**config.mk**
```make
export PLATFORM = ihp-sg13g2
export DESIGN_NAME = risc_sequencer
export DESIGN_NICKNAME = d
export VERILOG_FILES = /design/src/rtl/risc_sequencer.sv
export SDC_FILE = /design/constraint.sdc
export NUM_CORES = 1
export LEC_CHECK = 0
export BUFFER_PORTS_ARGS = -buffer_cell sg13g2_buf_2
export CORE_MARGIN = 17
export CORE_UTILIZATION = 50
export DETAILED_ROUTE_END_ITERATION = 6
export MAX_ROUTING_LAYER = Metal4
export PLACE_DENSITY = 0.86
export SETUP_SLACK_MARGIN = 0.2
export SYNTH_ARGS = -nofsm -noshare
export SYNTH_HDL_FRONTEND = slang
export SYNTH_SLANG_ARGS = --single-unit
```
**constraint.sdc**
```tcl
create_clock -name clock -period 1.09 [get_ports clock]
set_input_delay 0.0545 -clock clock [delete_from_list [all_inputs] [get_ports clock]]
set_output_delay 0.0545 -clock clock [all_outputs]
set_load 0.01 [all_outputs]
```
**src/rtl/risc_sequencer.sv**
```systemverilog
// Phase sequencer for the 8-bit VeriRISC CPU: steps eight phases per instruction and
// decodes phase plus IR opcode into datapath strobes, with an optional halt-and-freeze mode.
module risc_sequencer #(
  parameter int CNT_W      = 16,
  parameter bit HLT_FREEZE = 1'b1
) (
  input  logic             clock,
  input  logic             rst_n,
  input  logic [2:0]       opcode,
  input  logic             zero,
  output logic             sel,
  output logic             rd,
  output logic             ld_ir,
  output logic             inc_pc,
  output logic             ld_pc,
  output logic             ld_ac,
  output logic             data_e,
  output logic             wr,
  output logic             halt,
  output logic [2:0]       phase,
  output logic [CNT_W-1:0] instr_cnt
);

  typedef enum logic [2:0] {
    INST_ADDR  = 3'd0,
    INST_FETCH = 3'd1,
    INST_LOAD  = 3'd2,
    IDLE       = 3'd3,
    OP_ADDR    = 3'd4,
    OP_FETCH   = 3'd5,
    ALU_OP     = 3'd6,
    STORE      = 3'd7
  } phase_e;

  localparam logic [2:0] OP_HLT = 3'd0;
  localparam logic [2:0] OP_SKZ = 3'd1;
  localparam logic [2:0] OP_ADD = 3'd2;
  localparam logic [2:0] OP_AND = 3'd3;
  localparam logic [2:0] OP_XOR = 3'd4;
  localparam logic [2:0] OP_LDA = 3'd5;
  localparam logic [2:0] OP_STO = 3'd6;
  localparam logic [2:0] OP_JMP = 3'd7;

  phase_e           phase_q, phase_d;
  logic             halted_q, halted_d;
  logic [CNT_W-1:0] cnt_q, cnt_d;
  logic             aluop;

  assign aluop = (opcode == OP_ADD) || (opcode == OP_AND) ||
                 (opcode == OP_XOR) || (opcode == OP_LDA);

  // A frozen HLT parks in OP_ADDR without retiring; otherwise every 7->0 wrap retires one.
  always_comb begin
    phase_d  = phase_q;
    halted_d = halted_q;
    cnt_d    = cnt_q;
    if (!halted_q) begin
      if (HLT_FREEZE && phase_q == OP_ADDR && opcode == OP_HLT) begin
        halted_d = 1'b1;
      end else begin
        phase_d = phase_e'(phase_q + 3'd1);
        if (phase_q == STORE) cnt_d = cnt_q + CNT_W'(1);
      end
    end
  end

  always_ff @(posedge clock) begin
    if (!rst_n) begin
      phase_q  <= INST_ADDR;
      halted_q <= 1'b0;
      cnt_q    <= '0;
    end else begin
      phase_q  <= phase_d;
      halted_q <= halted_d;
      cnt_q    <= cnt_d;
    end
  end

  always_comb begin
    sel    = 1'b0;
    rd     = 1'b0;
    ld_ir  = 1'b0;
    inc_pc = 1'b0;
    ld_pc  = 1'b0;
    ld_ac  = 1'b0;
    data_e = 1'b0;
    wr     = 1'b0;
    halt   = 1'b0;
    if (halted_q) begin
      halt = 1'b1;
    end else begin
      case (phase_q)
        INST_ADDR:  sel = 1'b1;
        INST_FETCH: begin sel = 1'b1; rd = 1'b1; end
        INST_LOAD, IDLE: begin
          sel   = 1'b1;
          rd    = 1'b1;
          ld_ir = 1'b1;
        end
        OP_ADDR: begin
          inc_pc = 1'b1;
          halt   = (opcode == OP_HLT);
        end
        OP_FETCH: rd = aluop;
        ALU_OP: begin
          rd     = aluop;
          inc_pc = (opcode == OP_SKZ) && zero;
          ld_pc  = (opcode == OP_JMP);
          data_e = (opcode == OP_STO);
        end
        STORE: begin
          rd     = aluop;
          ld_ac  = aluop;
          ld_pc  = (opcode == OP_JMP);
          data_e = (opcode == OP_STO);
          wr     = (opcode == OP_STO);
        end
        default: ;
      endcase
    end
  end

  assign phase     = phase_q;
  assign instr_cnt = cnt_q;

endmodule

```
==> results of run 1 <==
[layout make-up]
cell class	count	area, um^2	share of cell area (%)
clock buffers	7	59.88	1.949
multi-input cells	96	1080	35.14
inverters	9	48.99	1.595
tie cells	20	145.2	4.725
repair buffers	66	742.1	24.16
flip-flops and latches	20	996.1	32.43
[timing repair]
action | in CTS | in global routing
setup endpoints to repair | 21 | 27
setup buffers | 13 | 9
resized for setup | 18 | 22
endpoints found under the hold margin | 0 | 0
pin swaps | 7 | 12
[cell usage after synthesis, types with 2 or more instances]
library cell,number,area (um^2)
nor2_1,21,152.4
dfrbpq_1,20,979.8
a21oi_1,9,81.65
inv_1,9,48.99
and2_1,8,72.58
nand4_1,8,87.09
o21ai_1,7,63.50
nand2_1,5,36.29
nand3_1,5,45.36
xnor2_1,5,72.58
xor2_1,5,72.58
mux2_1,4,72.58
or3_1,3,38.10
and3_1,2,25.40
buf_1,2,14.52
nand2b_1,2,18.14
nor2b_1,2,18.14
nor3_1,2,18.14
nor4_2,2,43.55
[worst min-delay path by stage]
stage,start,end,cells after the start,slack (ns)
final,rst_n,instr_cnt[13],3,0.13
after global routing,rst_n,instr_cnt[13],3,0.11
after CTS,rst_n,instr_cnt[13],3,0.12
after detailed placement,opcode[0],data_e,3,0.31
after global placement,opcode[0],data_e,3,0.30
after floorplan,opcode[0],data_e,1,0.15
[kinds of logic (layout without fill, tap and decap cells)]
kind of cell | after synthesis | in the layout | synth area share, %
buf+inv | 12 | 82 | 3.785
compound gates | 16 | 16 | 7.042
mux | 4 | 4 | 3.521
flops | 20 | 20 | 47.54
simple gates | 66 | 66 | 30.72
other cells | 1 | 20 | 0.3521
xor+xnor | 10 | 10 | 7.042
[placed cells by master (no fill, tap or decap), types with 7 or more instances in the layout]
cell type  instances
and2_1             7
nor2_1            16
tiehi             20
nand4_1            8
dfrbpq_1          11
buf_1             20
dfrbpq_2           9
buf_2             42
inv_1              9
o21ai_1            7
[registers in the layout (all words and copies together) (netlist names)]
name,count
halted_q,1
instr_cnt,16
phase,3
[critical path, delay by kind of cell, from the launching register on]
| kind | cells | cell delay (ns) |
|---|---|---|
| buffers and inverters | 5 | 0.44 |
| and+or+nand+nor | 2 | 0.21 |
| AOI/OAI and AO/OA | 1 | 0.08 |
| DFF | 1 | 0.21 |
[power groups by stage]
stage / combinational [mW] / clock, mW / sequential, mW
global route: 0.192 / 0.322 / 1.01
floorplan: 0.0509 / 0 / 1.03
finish: 0.178 / 0.278 / 1.01
global placement: 0.101 / 0 / 1.03
CTS: 0.127 / 0.279 / 1.01
detailed placement: 0.104 / 0 / 1.03
[routing by layer]
metal | wire, um | part of all wire [%] | global-route usage (%)
Metal5 | 0 | 0 | -
Metal2 | 2827 | 57 | 18.75
Metal4 | 276 | 5.5 | 0
Metal3 | 1883 | 38 | 9.246
[metrics by stage]
stage	setup TNS (ns)	setup WS [ns]	power [mW]	cell area [um^2]
after floorplan	0	0.09621	1.084	2224
after global placement	0	0.1040	1.126	2578
after detailed placement	0	0.06543	1.130	2578
after CTS	0	0.02343	1.414	2845
after global routing	-1.266	-0.1670	1.519	3072
final	-0.2455	-0.08326	1.465	3072
==> impl_metrics.tcl, run 1 <==
set metrics [dict create \
    cts_root_buffer "buf_2" \
    peakVddDrop_mv 3.579 \
    crit_path_top_delay_cell "dfrbpq_2" \
    std_cell_rows 16 \
    fmax_mhz 852.3 \
    rsz0062_at_grt "yes" \
    cts_tree "done" \
    grt_pass1_vias 1139 \
    synth_cell_types 27 \
    htreeDepth 2 \
    diodes 0 \
    dr_total_vias 1218 \
    yosysWarnings 1 \
    drv_fanout 0 \
    crit_start "phase[2]" \
    p_comb_share_pct 12.2 \
    hold_path_class "in2reg" \
    slowest_delay_ns 0.21 \
    avgSynthCellArea_um2 15.98 \
    cp.arrival_ns 1.12 \
    end_kind "output port" \
    setup_viol 7 \
    areaGrowthSynthToFinish_pct 49.03 \
    period_share_pct 107.6 \
    grt_max_degree 9 \
    rr_worst_depth 8 \
    dp_hpwl_um 3123 \
    relSlewSlack_pct 93.02 \
    drtIter0Drc 121 \
    crit_type "reg2out" \
    clkTransAtPathRegs_ns 0.07 \
    grt_antenna_before_repair 0 \
    power.leakage_nw 75.59 \
    vias_per_cell 5.587 \
    place.gp.congestion 0.6330 \
    drive_gt1_share_pct 38.53 \
    finalHoldViolCount 0 \
    start_util_pct 53.38 \
    worst-r2r-setup-slack_ns -0.03 \
    rr_startpoint "phase[2]" \
    holdBufCountCts 0 \
    drt-total-wl_um 4987 \
    timing.hold.ws_ns 0.1323 \
    maxCapViolCount 0 \
    grt_pass1_wl_um 7034 \
    switching_share_pct 17.61 \
    fin_util_pct 79.56 \
    nWellTaps 0 \
    die_height_um 98.21 \
    rr_endpoint "instr_cnt[4]" \
    final_max_slew_viol_count 0 \
    wl_per_cell_um 22.88 \
    clock-sinks 20 \
    io_buffer_count 33 \
    core_area_um2 3861 \
    worstPathCellList "nor2b_2 -> buf_8 -> buf_1 -> buf_8 -> buf_8 -> nand2b_1 -> a21oi_1 -> buf_2" \
    fillCellCount 146 \
    power.density_nw_per_um2 476.8 \
    status "complete, but fails checks" \
    fp.dieW_um 98.21 \
    failed_checks "setup timing" \
    synth.cell_area_um2 2061 \
    pwr-share-clk_pct 19.0 \
    skew_ns 0.01022 \
    dr.pass1.iters 4 \
    die-area_um2 9644 \
    switchingPower_mw 0.2579 \
    crit_path_end "inc_pc" \
    crit_top_cell "buf_8" \
    synthCells 129 \
    seq_area_frac_synth_pct 47.54 \
    p_int_mw 1.207 \
    p_seq_share_pct 68.8 \
    cts_buffers 5 \
    drcViolationCount 0 \
    worst_slew_pin_slew_ns 0.1750 \
    crit_path_max_fanout 5 \
    io_pins 34 \
    dp.cells 189 \
    clock_latency_ns 0.20 \
    clock_path_buffers 2 \
    instances_no_fill 218 \
    required_ns 1.04 \
    ys.flop_type "dfrbpq_1" \
    grt_util_all_layers_pct 9.323 \
    fin_ws_ns -0.08326 \
    final_nets 224 \
    postRouteAntennaNets 0 \
    start_kind "flip-flop" \
    ys_seq_elements 20 \
    final.min_clock_period_ns 1.173 \
    grt-ovfl-total 0 \
]
(Power assumes the default switching activity.)
==> run 2, diff against run 1 <==
--- a/config.mk
+++ b/config.mk
@@ -5,12 +5,12 @@
 export SDC_FILE = /design/constraint.sdc
 export NUM_CORES = 1
 export LEC_CHECK = 0
-export BUFFER_PORTS_ARGS = -buffer_cell sg13g2_buf_2
 export CORE_MARGIN = 17
 export CORE_UTILIZATION = 50
 export DETAILED_ROUTE_END_ITERATION = 6
+export DONT_BUFFER_PORTS = 1
 export MAX_ROUTING_LAYER = Metal4
-export PLACE_DENSITY = 0.86
+export PLACE_DENSITY = 0.72
 export SETUP_SLACK_MARGIN = 0.2
 export SYNTH_ARGS = -nofsm -noshare
 export SYNTH_HDL_FRONTEND = slang
==> impl_metrics.tcl, run 2 (synthesized netlist as in run 1, its figures left out) <==
set metrics [dict create \
    status "complete, no violations" \
    worstPathCellList "nand4_1 -> buf_1 -> nor4_2 -> buf_2 -> nand4_1 -> a21oi_1" \
    fillCellCount 200 \
    route.metal4.wl_um 51 \
    end_kind "flip-flop" \
    crit_path_max_fanout 5 \
    setup_viol 0 \
    die-area_um2 9644 \
    worst_slew_pin_slew_ns 0.1942 \
    wl_metal2_um 2234 \
    areaGrowthSynthToFinish_pct 25.70 \
    hp-start "rst_n" \
    wl_per_cell_um 21.65 \
    nWellTaps 0 \
    cts_root_buffer "buf_2" \
    io_buffer_count 0 \
    vias_per_cell 5.467 \
    drtIter0Drc 38 \
    grt_pass1_vias 1014 \
    postRouteAntennaNets 0 \
    dr_total_vias 995 \
    grt_util_all_layers_pct 8.487 \
    rr_endpoint "instr_cnt[14]" \
    final.min_clock_period_ns 1.066 \
    power.leakage_nw 90.71 \
    grt_pass1_wl_um 6343 \
    drive_gt1_share_pct 22.53 \
    relSlewSlack_pct 92.26 \
    dp_hpwl_um 2990 \
    io_pins 34 \
    layout_common_cells "buf_1, tiehi, nor2_1, dfrbpq_2, dfrbpq_1" \
    cts_buffers 5 \
    die_height_um 98.21 \
    htreeDepth 2 \
    slowest_delay_ns 0.23 \
    crit_buf_inv 2 \
    core_area_um2 3861 \
    finalHoldViolCount 0 \
    hold_path_class "in2reg" \
    cp.arrival_ns 1.13 \
    start_util_pct 53.38 \
    dr_wl_metal3_um 1655 \
    drv_fanout 0 \
    clock-sinks 20 \
    rr_worst_depth 6 \
    skew_ns 0.01478 \
    cts_tree "done" \
    grt_max_degree 9 \
    fmax_mhz 938.5 \
    crit_top_cell "nand4_1" \
    drt-total-wl_um 3941 \
    required_ns 1.15 \
    final_nets 187 \
    dr.pass1.iters 4 \
    start_kind "flip-flop" \
    drcViolationCount 0 \
    rsz0062_at_grt "yes" \
    fp.dieW_um 98.21 \
    holdPathEnd "instr_cnt[12]" \
    grt-ovfl-total 0 \
    fin_ws_ns 0.02443 \
    clock_path_buffers 2 \
    clock_latency_ns 0.19 \
    fin_util_pct 67.11 \
    maxCapViolCount 0 \
    dp_slack_ns 0.06465 \
    crit_type "reg2reg" \
    worst-r2r-setup-slack_ns 0.02 \
    std_cell_rows 16 \
    grt_antenna_before_repair 0 \
    multi_input_area_um2 1051 \
    holdBufCountCts 0 \
    peakVddDrop_mv 6.928 \
    clkTransAtPathRegs_ns 0.07 \
    largest_register_ffs 16 \
    register_area_um2 997.9 \
    hold_depth 2 \
    final_max_slew_viol_count 0 \
    cp_top_family "simple AND/OR/NAND/NOR gates" \
    crit_path_top_delay_cell "dfrbpq_2" \
    place.gp.congestion 0.6007 \
    rr_startpoint "instr_cnt[6]" \
    period_share_pct 97.76 \
    power.density_nw_per_um2 537.6 \
    diodes 0 \
    final_common_cell "buf_1" \
]
[run 2: changes by cell type in the layout (fill, tap and decap cells not counted), moves of 2 or more]
cell | previous run | this run
buf_2 | 42 | 8
buf_1 | 20 | 24
buf_8 | 6 | 3
nor2_1 | 16 | 19
nor2_2 | 5 | 2
buf_16 | 2 | 0
[run 2: metal layers]
metal	track usage (%)	vias to the layer above	part of all wire, %
Metal1	-	540	-
Metal2	16.27	438	57
Metal3	9.014	17	42
Metal4	0	0	1.3
Metal5	-	-	0
[run 2: worst max-delay path by stage]
| stage | start | to | slack [ns] | depth (start not counted) |
|---|---|---|---|---|
| floorplan | phase[2] | instr_cnt[10] | 0.1 | 5 |
| detailed placement | instr_cnt[0] | instr_cnt[6] | 0.06 | 6 |
| global placement | instr_cnt[6] | instr_cnt[13] | 0.09 | 5 |
| CTS | phase[1] | wr | 0.04 | 4 |
| finish | instr_cnt[6] | instr_cnt[14] | 0.02 | 6 |
| global route | halted_q | wr | -0.04 | 5 |
[run 2: where the power goes]
group	total [mW]	internal, mW	switching [mW]
clock network	0.283	0.122	0.161
registers	1.01	1.00	0.00588
logic	0.102	0.0416	0.0606
[run 2: what timing repair did]
action | CTS | global route
pin swaps | 10 | 5
setup buffers | 9 | 4
endpoints found under the setup margin | 23 | 25
gates resized for setup | 19 | 5
[run 2: per-stage QoR]
step	power, mW	area, um^2	instances	hold WS (ns)	TNS (ns)
floorplan	1.084	2224	148	0.1518	0
global placement	1.102	2315	161	0.1863	0
detailed placement	1.104	2315	161	0.1861	0
CTS	1.395	2542	178	0.04800	0
global route	1.439	2591	182	0.03989	-0.1610
finish	1.393	2591	182	0.05370	0
[run 2: layout make-up]
| type | instances | share of cell area, % |
|---|---|---|
| tie cells | 20 | 5.602 |
| repair buffers | 29 | 10.78 |
| clock buffers | 8 | 2.591 |
| inverters | 9 | 1.961 |
| flip-flops and latches | 20 | 38.52 |
| multi-input cells | 96 | 40.55 |
==> run 3, diff against run 2 <==
--- a/config.mk
+++ b/config.mk
@@ -5,12 +5,15 @@
 export SDC_FILE = /design/constraint.sdc
 export NUM_CORES = 1
 export LEC_CHECK = 0
+export ABC_CLOCK_PERIOD_IN_PS = 1090
+export CELL_PAD_IN_SITES_DETAIL_PLACEMENT = 2
+export CELL_PAD_IN_SITES_GLOBAL_PLACEMENT = 2
 export CORE_MARGIN = 17
-export CORE_UTILIZATION = 50
+export CORE_UTILIZATION = 39
 export DETAILED_ROUTE_END_ITERATION = 6
 export DONT_BUFFER_PORTS = 1
 export MAX_ROUTING_LAYER = Metal4
-export PLACE_DENSITY = 0.72
+export PLACE_DENSITY = 0.85
 export SETUP_SLACK_MARGIN = 0.2
 export SYNTH_ARGS = -nofsm -noshare
 export SYNTH_HDL_FRONTEND = slang
==> impl_metrics.tcl, run 3 (synthesized netlist as in run 1, its figures left out) <==
set metrics [dict create \
    diodes 0 \
    final_max_slew_viol_count 0 \
    setup_viol 6 \
    peakVddDrop_mv 3.982 \
    grt_util_all_layers_pct 8.711 \
    clock_latency_ns 0.20 \
    crit_path_end "instr_cnt[15]" \
    required_ns 1.16 \
    clkTransAtPathRegs_ns 0.05 \
    dr.pass1.iters 4 \
    grt_max_degree 9 \
    fin_setup_tns_ns -0.1272 \
    core_area_um2 4899 \
    grt_pass1_vias 1130 \
    dp_hpwl_um 3714 \
    start_util_pct 42.07 \
    dr_total_vias 1148 \
    hold_path_class "in2reg" \
    postRouteAntennaNets 0 \
    fin_util_pct 55.59 \
    power.density_nw_per_um2 558.5 \
    wl_per_cell_um 31.33 \
    period_share_pct 103.3 \
    rr_worst_depth 6 \
    clock_path_buffers 2 \
    fin_ws_ns -0.03612 \
    std_cell_rows 18 \
    cts_root_buffer "buf_4" \
    cts_buffers 5 \
    vias_per_cell 6.074 \
    crit_start "instr_cnt[6]" \
    cts_tree "done" \
    layout_common_cells "buf_1, tiehi, nor2_1, dfrbpq_2, dfrbpq_1" \
    finalPower_mw 1.521 \
    start_kind "flip-flop" \
    rr_startpoint "instr_cnt[6]" \
    worst_slew_pin_slew_ns 0.2047 \
    multi_input_area_um2 1067 \
    grt_antenna_before_repair 0 \
    cp.arrival_ns 1.20 \
    areaGrowthSynthToFinish_pct 32.13 \
    largest_register_ffs 16 \
    grt_pass1_wl_um 7552 \
    drt-total-wl_um 5921 \
    finalHoldViolCount 0 \
    register_area_um2 999.7 \
    power.leakage_nw 145.5 \
    die-area_um2 11380 \
    fillCellCount 311 \
    final_common_cell "buf_1" \
    worst-r2r-setup-slack_ns -0.04 \
    die_height_um 106.7 \
    drtIter0Drc 59 \
    place.gp.congestion 0.5827 \
    dp_slack_ns -0.03163 \
    htreeDepth 2 \
    fmax_mhz 888.0 \
    maxCapViolCount 0 \
    final.min_clock_period_ns 1.126 \
    drcViolationCount 0 \
    crit_path_max_fanout 4 \
    nWellTaps 0 \
    rr_endpoint "instr_cnt[15]" \
    skew_ns 0.007773 \
    holdBufCountCts 0 \
    crit_type "reg2reg" \
    grt-ovfl-total 0 \
    final_nets 195 \
    end_kind "flip-flop" \
    io_pins 34 \
    fp.dieW_um 106.7 \
    rsz0062_at_grt "yes" \
    io_buffer_count 0 \
    drive_gt1_share_pct 24.87 \
    failed_checks "setup timing" \
    relSlewSlack_pct 91.83 \
    drv_fanout 0 \
    clock-sinks 20 \
    status "complete, but fails checks" \
]
[run 3: cell count changes in the layout (fill, tap and decap cells not counted), sizes merged]
cell  delta
buf      +7
[run 3: routing by layer]
metal / vias up / routed length (um) / GRT usage, %
Metal3: 39 / 2352 / 9.228
Metal5: - / 0 / -
Metal2: 558 / 3213 / 16.10
Metal1: 551 / - / -
Metal4: 0 / 355 / 0.6424
[run 3: how the worst min path moves through the flow]
stage | to | cells past startpoint | startpoint | slack [ns]
finish | instr_cnt[10] | 2 | rst_n | 0.05
global route | instr_cnt[10] | 2 | rst_n | 0.04
CTS | instr_cnt[12] | 2 | rst_n | 0.05
detailed placement | ld_pc | 2 | opcode[0] | 0.19
global placement | ld_pc | 2 | opcode[0] | 0.19
floorplan | data_e | 1 | opcode[0] | 0.15
[run 3: area by class of cell]
type / instances / share of cell area [%]
clock buffers: 7 / 3.198
tie cells: 20 / 5.330
multi-input cells: 96 / 39.17
inverters: 9 / 1.865
flip-flops and latches: 20 / 36.71
repair buffers: 37 / 13.72
[run 3: metrics by stage]
step	cells	hold WS (ns)	cell area, um^2
6_report	189	0.05441	2723
5_1_grt	189	0.04294	2723
4_1_cts	175	0.05322	2484
3_5_place_dp	163	0.1916	2328
3_3_place_gp	163	0.1867	2328
2_1_floorplan	148	0.1518	2224
[run 3: critical path, stage by stage, from the launching register on]
cell and delay (ns):
dfrbpq_2 0.22, nand4_1 0.15, buf_2 0.13, buf_1 0.07
or4_1 0.22, o21ai_1 0.12, a21oi_1 0.09
[run 3: repair_timing]
item                                    in CTS  in global routing
pin swaps                                    4                 18
setup buffers                                5                 14
endpoints found under the setup margin      21                 23
gates cloned                                 0                  0
gates resized for setup                      6                 25
[run 3: power by group]
group          total, mW  internal (mW)  switching (mW)
registers           1.01           1.01         0.00774
clock network      0.381          0.190           0.192
logic              0.125         0.0527          0.0722
